<file path="config.mk">
export PLATFORM = asap7
export DESIGN_NAME = pc_fetch_ctrl_rv32i_flat
export DESIGN_NICKNAME = d
export VERILOG_FILES = /design/src/rtl/pc_fetch_ctrl_rv32i_if.sv /design/src/rtl/pc_fetch_ctrl_rv32i.sv /design/src/flat_wrapper.sv
export SDC_FILE = /design/constraint.sdc
export NUM_CORES = 1
export LEC_CHECK = 0
export BUFFER_PORTS_ARGS = -buffer_cell BUFx4_ASAP7_75t_R
export CAP_MARGIN = 20
export CORE_UTILIZATION = 50
export CORNER = BC
export DETAILED_ROUTE_END_ITERATION = 8
export PLACE_DENSITY = 0.75
export SLEW_MARGIN = 15
export SYNTH_ARGS = -nofsm -noshare
export SYNTH_HDL_FRONTEND = slang
export SYNTH_SLANG_ARGS = --single-unit
</file>
<file path="constraint.sdc">
# times in ps, capacitances in fF
create_clock -name clk -period 420 [get_ports clk]
set_input_delay 0 -clock clk [delete_from_list [all_inputs] [get_ports clk]]
set_output_delay 0 -clock clk [all_outputs]
set_load 2 [all_outputs]
</file>
<file path="src/rtl/pc_fetch_ctrl_rv32i_if.sv">
// rtl/pc_fetch_ctrl_rv32i_if.sv - instruction-memory and decode handshake bundle for the fetch sequencer
interface pc_fetch_ctrl_rv32i_if;
  logic        imem_req;
  logic [31:0] imem_addr;
  logic        imem_ack;
  logic [31:0] imem_rdata;
  logic        instr_valid;
  logic [31:0] instr_out;
  logic [31:0] instr_pc;
  logic        instr_ready;

  // master: the fetch controller; slave: memory + decode side
  modport master (
    output imem_req, imem_addr,
    input  imem_ack, imem_rdata,
    output instr_valid, instr_out, instr_pc,
    input  instr_ready
  );

  modport slave (
    input  imem_req, imem_addr,
    output imem_ack, imem_rdata,
    input  instr_valid, instr_out, instr_pc,
    output instr_ready
  );
endinterface

</file>
<file path="src/rtl/pc_fetch_ctrl_rv32i.sv">
// rtl/pc_fetch_ctrl_rv32i.sv - RV32I fetch sequencer: PC ownership, imem requests, decode buffer
module pc_fetch_ctrl_rv32i #(
  parameter logic [31:0] RESET_PC    = 32'h0000_0000,
  parameter logic [31:0] TRAP_VEC    = 32'h0000_0100,
  parameter int          ACK_TIMEOUT = 16
) (
  input  logic                         clk,
  input  logic                         rst,
  pc_fetch_ctrl_rv32i_if.master        bus,
  input  logic                         redirect_valid_i,
  input  logic [31:0]                  redirect_target_i,
  input  logic                         trap_i,
  output logic                         misalign_fault_o,
  output logic                         fetch_timeout_o
);

  typedef enum logic [1:0] {S_IDLE, S_REQ, S_HOLD, S_FLUSH} state_t;

  localparam int CNT_W = (ACK_TIMEOUT > 2) ? $clog2(ACK_TIMEOUT) : 1;
  localparam logic [CNT_W-1:0] CNT_LAST = CNT_W'((ACK_TIMEOUT > 0) ? ACK_TIMEOUT - 1 : 0);
  localparam bit TO_EN = (ACK_TIMEOUT != 0);

  state_t           state_q, state_d;
  logic [31:0]      pc_q, pc_d;
  logic [31:0]      pend_q, pend_d;
  logic [31:0]      instr_out_q, instr_out_d;
  logic [31:0]      instr_pc_q, instr_pc_d;
  logic [CNT_W-1:0] cnt_q, cnt_d;
  logic             misalign_q, misalign_d;
  logic             timeout_q, timeout_d;

  // Control-flow change decode: trap outranks redirect, a misaligned redirect becomes a trap vector
  logic        event_w;
  logic        misalign_w;
  logic [31:0] target_w;
  logic [31:0] pend_w;
  logic        cnt_hit_w;

  assign event_w    = trap_i | redirect_valid_i;
  assign misalign_w = redirect_valid_i & ~trap_i & (redirect_target_i[1:0] != 2'b00);
  assign target_w   = (trap_i | misalign_w) ? TRAP_VEC : redirect_target_i;
  // In FLUSH the most recent control-flow change replaces the pending target
  assign pend_w     = event_w ? target_w : pend_q;
  assign cnt_hit_w  = TO_EN && (cnt_q == CNT_LAST);

  // State and datapath registers, reset asynchronously
  always_ff @(posedge clk or posedge rst) begin
    if (rst) begin
      state_q     <= S_IDLE;
      pc_q        <= RESET_PC;
      pend_q      <= '0;
      instr_out_q <= '0;
      instr_pc_q  <= '0;
      cnt_q       <= '0;
      misalign_q  <= 1'b0;
      timeout_q   <= 1'b0;
    end else begin
      state_q     <= state_d;
      pc_q        <= pc_d;
      pend_q      <= pend_d;
      instr_out_q <= instr_out_d;
      instr_pc_q  <= instr_pc_d;
      cnt_q       <= cnt_d;
      misalign_q  <= misalign_d;
      timeout_q   <= timeout_d;
    end
  end

  // Next-state, next-PC and pulse generation
  always_comb begin
    state_d     = state_q;
    pc_d        = pc_q;
    pend_d      = pend_q;
    instr_out_d = instr_out_q;
    instr_pc_d  = instr_pc_q;
    cnt_d       = cnt_q;
    misalign_d  = 1'b0;
    timeout_d   = 1'b0;

    case (state_q)
      S_IDLE: begin
        state_d = S_REQ;
        cnt_d   = '0;
      end

      S_REQ: begin
        misalign_d = misalign_w;
        if (bus.imem_ack) begin
          cnt_d = '0;
          if (event_w) begin
            // Returned word is on the wrong path; refetch from the new target
            pc_d = target_w;
          end else begin
            instr_out_d = bus.imem_rdata;
            instr_pc_d  = pc_q;
            pc_d        = pc_q + 32'd4;
            state_d     = S_HOLD;
          end
        end else if (event_w) begin
          // Address must stay stable until the memory acks, so park the target
          pend_d  = target_w;
          state_d = S_FLUSH;
          cnt_d   = '0;
        end else if (cnt_hit_w) begin
          timeout_d = 1'b1;
          pc_d      = TRAP_VEC;
          state_d   = S_IDLE;
          cnt_d     = '0;
        end else begin
          cnt_d = cnt_q + 1'b1;
        end
      end

      S_HOLD: begin
        misalign_d = misalign_w;
        if (event_w) begin
          // Squash the buffered word; pc already advanced, so overwrite it
          pc_d    = target_w;
          state_d = S_REQ;
          cnt_d   = '0;
        end else if (bus.instr_ready) begin
          state_d = S_REQ;
          cnt_d   = '0;
        end
      end

      S_FLUSH: begin
        misalign_d = misalign_w;
        pend_d     = pend_w;
        if (bus.imem_ack) begin
          pc_d    = pend_w;
          state_d = S_REQ;
          cnt_d   = '0;
        end else if (cnt_hit_w) begin
          timeout_d = 1'b1;
          pc_d      = pend_w;
          state_d   = S_IDLE;
          cnt_d     = '0;
        end else begin
          cnt_d = cnt_q + 1'b1;
        end
      end

      default: begin
        state_d = S_IDLE;
      end
    endcase
  end

  assign bus.imem_req    = (state_q == S_REQ) || (state_q == S_FLUSH);
  assign bus.imem_addr   = pc_q;
  assign bus.instr_valid = (state_q == S_HOLD);
  assign bus.instr_out   = instr_out_q;
  assign bus.instr_pc    = instr_pc_q;
  assign misalign_fault_o = misalign_q;
  assign fetch_timeout_o  = timeout_q;

endmodule

</file>
<file path="src/flat_wrapper.sv">
// flat-port wrapper written by rule: the top's interface ports become plain ports
module pc_fetch_ctrl_rv32i_flat 
#(
  parameter logic [31:0] RESET_PC    = 32'h0000_0000,
  parameter logic [31:0] TRAP_VEC    = 32'h0000_0100,
  parameter int          ACK_TIMEOUT = 16
)
  (clk, rst, redirect_valid_i, redirect_target_i, trap_i, misalign_fault_o, fetch_timeout_o, bus_imem_req, bus_imem_addr, bus_imem_ack, bus_imem_rdata, bus_instr_valid, bus_instr_out, bus_instr_pc, bus_instr_ready);
  pc_fetch_ctrl_rv32i_if bus_i ();
  input  logic clk;
  input  logic rst;
  input  logic redirect_valid_i;
  input  logic [31:0] redirect_target_i;
  input  logic trap_i;
  output logic misalign_fault_o;
  output logic fetch_timeout_o;
  output wire logic [$bits(bus_i.imem_req)-1:0] bus_imem_req;
  output wire logic [$bits(bus_i.imem_addr)-1:0] bus_imem_addr;
  input wire logic [$bits(bus_i.imem_ack)-1:0] bus_imem_ack;
  input wire logic [$bits(bus_i.imem_rdata)-1:0] bus_imem_rdata;
  output wire logic [$bits(bus_i.instr_valid)-1:0] bus_instr_valid;
  output wire logic [$bits(bus_i.instr_out)-1:0] bus_instr_out;
  output wire logic [$bits(bus_i.instr_pc)-1:0] bus_instr_pc;
  input wire logic [$bits(bus_i.instr_ready)-1:0] bus_instr_ready;
  assign bus_imem_req = bus_i.imem_req;
  assign bus_imem_addr = bus_i.imem_addr;
  assign bus_i.imem_ack = bus_imem_ack;
  assign bus_i.imem_rdata = bus_imem_rdata;
  assign bus_instr_valid = bus_i.instr_valid;
  assign bus_instr_out = bus_i.instr_out;
  assign bus_instr_pc = bus_i.instr_pc;
  assign bus_i.instr_ready = bus_instr_ready;
  pc_fetch_ctrl_rv32i #(.RESET_PC(RESET_PC), .TRAP_VEC(TRAP_VEC), .ACK_TIMEOUT(ACK_TIMEOUT)) u_core (.clk(clk), .rst(rst), .bus(bus_i), .redirect_valid_i(redirect_valid_i), .redirect_target_i(redirect_target_i), .trap_i(trap_i), .misalign_fault_o(misalign_fault_o), .fetch_timeout_o(fetch_timeout_o));
endmodule
</file>
# Yosys cells after proc, flatten, opt, wreduce, memory -nomap -nowiden

Index checks and enable logic that the tools add are counted.

Register bits: 136

Equal/unequal tests: 11
Reduce and logical (&&, ||, !) cells: 10
Bitwise gates (word level): 6
$add $sub $neg: 2
Multiplexer cells: 33

Operator list:

| kind                                                            | number |
|---|---|
| 32-bit two-way mux                                              | 10 |
| 32-bit case mux with 3 select lines                             | 1 |
| 32-bit case mux with 2 select lines                             | 1 |
| 32-bit by 3-bit adder with 32-bit output, second input constant | 1 |
| 4-bit two-way mux                                               | 6 |
| 4-bit case mux with 4 select lines                              | 1 |
| 2-bit two-way mux                                               | 7 |
| 2-bit case mux with 4 select lines                              | 1 |
| 3-bit by 2-bit != test with 1-bit output, second input constant | 2 |
| 3-bit != test, second input constant                            | 2 |
| 1-bit two-way mux                                               | 5 |
| 5-bit AND reduction                                             | 1 |
| 4-bit by 1-bit adder with 4-bit output, second input constant   | 1 |
| 2-bit == test, second input constant                            | 2 |
| 4-bit == test, second input constant                            | 1 |
| 2-bit AND reduction                                             | 2 |
| 2-bit nonzero test                                              | 2 |
| 3-bit by 1-bit != test with 1-bit output, second input constant | 1 |
| 3-bit AND reduction                                             | 1 |
| 3-bit nonzero test                                              | 1 |
| 3-bit OR reduction                                              | 1 |
| 1-bit bitwise AND                                               | 2 |
| 2-bit by 1-bit == test with 1-bit output, second input constant | 1 |
| 2-bit logical NOT                                               | 1 |
| other kinds (6)                                                 | 8 |

# Depth between registers and ports, before layout

Gate-level depths: netlist (run 1).

Depth in word-level cells: 9
Mapped depth: 10
Mapped depth without buffers: 6

# Least setup slack after synthesis (run 1)

OpenSTA, ideal clock, no wires.

Path kind: register to register
From: reg u_core.pc_q[5], in the netlist u_core.bus.imem_addr[5]
To: reg u_core.pc_q[21], in the netlist u_core.bus.imem_addr[21]
Data required time: 414.1 ps
Slack: 176.9 ps
Arrival: 237.1 ps
Cell stages (with the launch flop): 7
Clock period less this slack: 243.1 ps
Cells stage by stage: DFFASRHQNx1 -> OR5x2 -> OR3x2 -> OR3x2 -> OA211x2 -> OR4x1 -> OA211x2

Cells in the longest elaborated chain, start to end: 4

RTL lines:

| item                                     | RTL line                  | text |
|---|---|---|
| start: declaration                       | pc_fetch_ctrl_rv32i.sv:24 | `logic [31:0] pc_q, pc_d;` |
| start signal: assignment                 | pc_fetch_ctrl_rv32i.sv:59 | `pc_q <= pc_d;` |
| 32-bit by 3-bit adder with 32-bit output | pc_fetch_ctrl_rv32i.sv:96 | `pc_d = pc_q + 32'd4;` |
| 32-bit two-way mux                       | pc_fetch_ctrl_rv32i.sv:90 | `if (event_w) begin` |
| 32-bit two-way mux                       | pc_fetch_ctrl_rv32i.sv:88 | `if (bus.imem_ack) begin` |
| 32-bit case mux with 3 select lines      | pc_fetch_ctrl_rv32i.sv:80 | `case (state_q)` |

No other way between the ends.
A chain may end at the register's enable or synchronous reset.

# Worst setup path after layout (run 1)

From: reg u_core.state_q[0]
To: reg u_core.instr_out_q[5], in the netlist u_core.bus.instr_out[5]

Cells in the longest elaborated chain, start to end: 2

RTL lines:

| item                                     | RTL line                  | text |
|---|---|---|
| start: declaration                       | pc_fetch_ctrl_rv32i.sv:23 | `state_t state_q, state_d;` |
| start signal: assignment                 | pc_fetch_ctrl_rv32i.sv:58 | `state_q <= state_d;` |
| 2-bit by 1-bit == test with 1-bit output | pc_fetch_ctrl_rv32i.sv:80 |  |
| 3-bit AND reduction (no line)            | -                         |  |
| end signal: assignment                   | pc_fetch_ctrl_rv32i.sv:61 | `instr_out_q <= instr_out_d;` |
| end: declaration                         | pc_fetch_ctrl_rv32i.sv:26 | `logic [31:0] instr_out_q, instr_out_d;` |

No other way between the ends.

==> results of run 1 <==
==> timing repair <==
item | in CTS | in global routing
hold buffers | 233 | 42
endpoints found under the hold margin | 140 | 40
resized for setup | 0 | 0
==> cells in the final DEF, fill, tap and decap left out, drive strengths merged, types with 5 or more instances in the layout <==
cell / n
OA21: 84
BUF: 480
OAI21: 14
INV: 150
AO21: 100
AND2: 14
AND3: 15
AND5: 5
NOR2: 14
AO32: 49
TIEHI: 136
AND4: 6
OR4: 16
OR3: 21
OR2: 5
NAND2: 21
OA211: 15
DFFASRHQN: 136
AO221: 17
==> worst max-delay path, cell delays in order, from the launching register on <==
cell and delay (ps):
DFFASRHQNx1 83, INVx2 12, BUFx3 28, NAND2x2 38, BUFx3 35, OA21x2 25
BUFx2 14
==> cells by family (layout without fill, tap and decap cells) <==
logic type | count (synthesis) | after routing
other | 1 | 136
AND/OR/NAND/NOR | 123 | 123
AO/OA/AOI/OAI | 298 | 298
XOR/XNOR | 4 | 4
flip-flops | 136 | 136
buffers and inverters | 199 | 630
==> routing by layer <==
layer  part of all wire, %  vias up  GRT usage (%)  wire (um)
M2                      34     5189           29.2        985
M6                       0        0              0          0
M7                       0        -              0          0
M1                       -     3640              -          -
M5                     4.1        0           3.89        120
M3                      49      857           24.7       1430
M4                      12      134           2.72        362
==> synthesized netlist by cell type <==
cell / instances
OR4x2: 2
AOI21x1: 2
OR5x2: 1
NOR3x1: 2
AND3x1: 15
XNOR2x2: 3
AO221x1: 17
OA211x2: 15
OR3x2: 3
AOI22x1: 4
TIEHIx1: 1
AOI221x1: 1
BUFx3: 3
INVx1: 143
OR2x2: 4
OR3x1: 18
BUFx2: 53
XOR2x2: 1
DFFASRHQNx1: 136
OR4x1: 14
AO21x1: 100
OR5x1: 3
NAND2x1: 21
OA22x2: 4
AND2x2: 14
AO222x2: 2
OAI21x1: 14
AOI211x1: 3
OR2x4: 1
NOR2x1: 14
AO22x1: 3
AO32x1: 49
AND5x1: 5
OA21x2: 84
AND4x1: 6
==> worst min path at each step <==
stage	slack, ps	cells after the start	to	startpoint
finish	4	6	u_core.cnt_q[1]	bus_instr_ready
CTS	-29	4	u_core.misalign_fault_o	redirect_valid_i
detailed placement	15	2	u_core.misalign_fault_o	trap_i
floorplan	-5	1	u_core.misalign_fault_o	trap_i
global route	2	6	u_core.bus.instr_out[6]	bus_imem_rdata[6]
global placement	15	2	u_core.misalign_fault_o	trap_i
==> power breakdown <==
group,switching (mW),total (mW),internal [mW]
combinational,0.548,1.26,0.713
sequential,0.113,0.798,0.685
clock,0.209,0.542,0.334
==> registers in the layout, summed over array words and instances, names as in the netlist <==
| name | count |
|---|---|
| u_core.bus.imem_addr | 32 |
| u_core.bus.instr_out | 32 |
| u_core.bus.instr_pc | 32 |
| u_core.pend_q | 32 |
| u_core.cnt_q | 4 |
| u_core.state_q | 2 |
| u_core.fetch_timeout_o | 1 |
| u_core.misalign_fault_o | 1 |
==> cell type report <==
type                       instances  area share [%]
tie                              136            3.84
clock inverter                     7           0.414
inverter                         143            4.06
clock buffer                      25            3.16
timing repair buffer             455            24.9
multi-input combinational        425            28.4
tap                              106            1.99
sequential                       136            33.2
==> summary.md, run 1 <==
| Metric | Value |
|---|---|
| Netlist cell types | 35 |
| P&R area growth vs syn | 46.3% |
| RR Endpoint | u_core.bus.instr_out[5] |
| Clock latency on the worst-skew pair | 62 ps |
| Yosys reg bits | 136 |
| Filler Cell Count | 1004 |
| Nature of the critical path startpoint | register |
| Crit-path max FO | ~70 |
| Mapped Cells | approximately 760 |
| Total CTS buffers | 17 |
| Reg2reg setup slack | 88 ps |
| Pwr per Cell Area | ~17000 nW/um^2 |
| Io pins | 170 |
| Number of synthesis warnings | 1 |
| Fin Setup TNS | 0 ps |
| Mapped cell area | 106 um^2 |
| Area post-placement | 129 um^2 |
| Post-synthesis compound-gate area fraction | roughly 30% |
| Worst Skew | slightly below 4 ps |
| HP Class | in2reg |
| Die area | about 270 um^2 |
| Mean routed wirelength per cell | roughly 2.0 um |
| Drt first pass iters | 4 |
| Power Total | 2.60 mW |
| Die height | approximately 17 um |
| Largest net degree at the start of global routing | 69 |
| Cells after DPL | approximately 1.1k |
| Reg-to-Reg Start | u_core.state_q[0] |
| CTS tree | built |
| Total GRT Usage | about an eighth |
| Post-route cell area | approximately 160 um^2 |
| Endpoint class of the critical path | register |
| Final period utilization | a little under 80% |
| Layout cell share with drive strength beyond 1 | between 40 and 50% |
| VDD IR max | approximately 5.4 mV |
| Minimum clock period | 332 ps |
| Crit path DAT | 379 ps |
| XOR/XNOR share of the synthesized area | less than 1% |
| Dpl ws | between 100 and 150 ps |
| Maximum clock rate | about 3000 MHz |
| Final HPWL DP | around 1.8 mm |
| Worst Slack Setup Final | 87.6 ps |
| Die W | roughly 17 um |
| Yosys top cell area share | approximately 49% |
| WP data required | ~470 ps |
| Final Hold Slack | between 3 and 4 ps |
| Unrepaired setup endpoints after global routing | no |
| Number of global-route vias before repair | 8928 |
| Setup crit start | u_core.state_q[0] |
| DR DRC count | 0 |
| Adder-cell area share of the yosys netlist | 0% |
| Root Driver | BUFx4 |
| Row count | between 50 and 60 |
| Final core occ | 74.6% |
| Vias per cell | 6.85 |
| Setup Viol. Count Final | 0 |
| Synth Area per Inst | approximately 0.14 um^2 |
| GP Congestion | 0.558 |
| Total grt overflow | 0 |
| Cell depth of the worst flop-to-flop path | 6 |
| Slew headroom | 24.1% |
| Slew Viols, Final | 0 |
| Port bufs | roughly 170 |
| Core area | 208 um^2 |
| First-pass GRT wire length | approximately 4.4 mm |
| Area leader, netlist | DFFASRHQNx1 |
| Hold Vio Cnt, Final | 0 |
| Fin nets | 1384 |
| Main combinational cell family by area after synthesis | compound AO/OA/AOI/OAI gates |
| DRT antenna net count | 0 |
| Initial core utilization | slightly above 50% |
| Fin cells | 1433 |
| Max Cap Viol | 0 |
| Simple-gate area share of the yosys netlist | a little over a tenth |
| Clk sinks | 136 |
| Routed WL | a little under 3 mm |
| Buffer depth of the longest clock path | 2 |
| Classification of the worst setup path | reg2reg |
| Status | finished, final reports clean |
| LEAKAGE | 79.1 nW |
| Sequential share of the synthesized area | between 40% and 50% |
| Worst-path clk slew | approximately 13 ps |
| Slew @ Worst Pin | ~240 ps |
| Multi-input gate area | around 44 um^2 |
| Setup Buffers After CTS | 0 |
| H-tree levels | 4 |
| Top area cells in the synthesized netlist | DFFASRHQNx1 49%, AO21x1 8.3%, OA21x2 8.1%, INVx1 5.9%, AO32x1 5.4% |
| CP endpoint | u_core.bus.instr_out[5] |
| Reg area | ~52 um^2 |
| Total number of vias | about 10k |
| Starting DRC count in detailed routing | 298 |
| Antenna cells | 0 |
Note: power is estimated with default switching activity, not from simulation.
==> run 2: changes to the inputs <==
clock period = 310 ps   (was 420 ps; I/O delays follow)
==> summary.md, run 2 (same netlist as run 1, synthesis figures left out) <==
| Metric | Value |
|---|---|
| Status | finished, final reports clean |
| Most frequent cells in the layout | 274 x BUFx2, 170 x BUFx4, 141 x INVx1, 136 x DFFASRHQNx1, 136 x TIEHIx1 |
| Top delay family on crit path | buffers and inverters |
| Clk sinks | ~140 |
| Unrepaired setup endpoints after global routing | no |
| Slew headroom | between 30% and 40% |
| Reg2reg setup slack | 21 ps |
| HP Start | bus_instr_ready |
| P&R area growth vs syn | 46.8% |
| CTS tree | built |
| Initial core utilization | roughly half |
| Commonest non-fill, non-tap cell in the layout | BUFx2 |
| Clock latency on the worst-skew pair | between 60 and 70 ps |
| Die W | 16.6 um |
| Worst Skew | around 4 ps |
| Total CTS buffers | 17 |
| Number of global-route vias before repair | just under 9k |
| Worst Slack Setup Final | 21.1 ps |
| Cells after DPL | ~1.1k |
| H-tree levels | 4 |
| Total grt overflow | 0 |
| Port bufs | around 170 |
| Drt first pass iters | 4 |
| HP Class | in2reg |
| Root Driver | BUFx4 |
| Die height | 16.6 um |
| Largest net degree at the start of global routing | 70 |
| Classification of the worst setup path | reg2reg |
| Area post-placement | between 100 and 150 um^2 |
| Layout cell share with drive strength beyond 1 | a little under half |
| Hold Crit Depth | 6 |
| Max Cap Viol | 0 |
| Multi-input gate area | 44.1 um^2 |
| Row count | 53 |
| Buffers & Inverters on Critical Path | 4 |
| WP data required | approximately 360 ps |
| Post-route cell area | 156 um^2 |
| Total GRT Usage | around an eighth |
| Starting DRC count in detailed routing | between 300 and 400 |
| Maximum clock rate | roughly 3500 MHz |
| Reg area | slightly above 50 um^2 |
| DRT antenna net count | 0 |
| Final Hold Slack | roughly 4.0 ps |
| Buffer depth of the longest clock path | 2 |
| Filler Cell Count | approximately 1000 |
| Grt M3 use | approximately 25% |
| Crit-path max FO | 68 |
| Routed WL | a little under 3 mm |
| Core area | approximately 210 um^2 |
| Power Total | between 3 and 4 mW |
| Cell-by-cell trace of the critical path | INVx2 -> BUFx6f -> NAND2x2 -> BUFx3 -> OA21x2 -> BUFx2 |
| Final core occ | around 75% |
| Fin nets | 1390 |
| Total number of vias | slightly above 10k |
| Slew @ Worst Pin | roughly 200 ps |
| Final HPWL DP | about 1.8 mm |
| Setup Viol. Count Final | 0 |
| Hold Vio Cnt, Final | 0 |
| Gr busiest metal | M2 |
| M2 usage | about 30% |
| Setup Buffers After CTS | 0 |
| Crit path DAT | between 300 and 400 ps |
| Reg-to-Reg Start | u_core.state_q[0] |
| Final period utilization | between 90 and 100% |
| Critical-path top delay cell | DFFASRHQNx1 |
| Vias per cell | approximately 7.0 |
| Mean routed wirelength per cell | between 2 and 2.5 um |
| GP Congestion | around 0.56 |
| GRT M4 Usage | ~3.3% |
| Io pins | 170 |
| Fin cells | roughly 1.4k |
| Cell depth of the worst flop-to-flop path | 6 |
| Endpoint class of the critical path | register |
| Worst-path clk slew | between 10 and 15 ps |
| DR DRC count | 0 |
| VDD IR max | around 6.7 mV |
| Die area | roughly 270 um^2 |
| LEAKAGE | about 80 nW |
| Antenna cells | 0 |
| RR Endpoint | u_core.bus.instr_out[1] |
| Nature of the critical path startpoint | register |
| Worst Hold Path EP | u_core.cnt_q[1] |
| Fin Setup TNS | 0 ps |
| Minimum clock period | ~290 ps |
| Pwr per Cell Area | around 23000 nW/um^2 |
| Critical path's largest stage delay | 66 ps |
| First-pass GRT wire length | between 4 and 5 mm |
| Dpl ws | approximately 43 ps |
| Slew Viols, Final | 0 |
==> run 2: timing repair <==
item                                   in CTS  in global routing
endpoints found under the hold margin     170                 55
gates resized for setup                     0                  0
hold buffers                              234                 39
==> run 2: worst reg2reg max path: cells and delay by family (launching register included) <==
family / cells / stage delay (ps)
simple gates: 1 / 97
buf+inv: 4 / 82
flops: 1 / 66
compound gates: 1 / 29
==> run 2: worst max-delay path by stage <==
stage | end | cells after the start | slack [ps] | from
finish | u_core.bus.instr_out[1] | 6 | 21 | u_core.state_q[0]
global route | u_core.bus.imem_addr[25] | 6 | 30 | u_core.cnt_q[0]
CTS | u_core.bus.imem_addr[21] | 6 | 40 | u_core.cnt_q[0]
detailed placement | u_core.bus.imem_addr[25] | 6 | 43 | u_core.cnt_q[0]
global placement | u_core.bus.imem_addr[27] | 6 | 48 | u_core.cnt_q[0]
floorplan | u_core.bus.imem_addr[0] | 1 | 56 | rst
==> run 2: final cells by class <==
cell class | instances | area share, %
clock buffers | 23 | 2.96
clock inverters | 8 | 0.450
inverters | 143 | 4.05
multi-input cells | 425 | 28.3
flip-flops and latches | 136 | 33.1
well taps | 106 | 1.99
tie cells | 136 | 3.82
repair buffers | 461 | 25.3
==> run 2: power breakdown <==
group          switching [mW]  internal, mW  total [mW]  leakage (nW)
clock                   0.283         0.432       0.714          4.91
combinational           0.759         0.975        1.73          59.4
sequential              0.144         0.927        1.07          15.4
total                    1.19          2.33        3.52          79.7
==> run 2: metal layers <==
metal / routed length [um] / share of wire [%]
M4: 403 / 14
M5: 118 / 4.0
M2: 958 / 32
M3: 1490 / 50
M6: 0 / 0
M7: 0 / 0
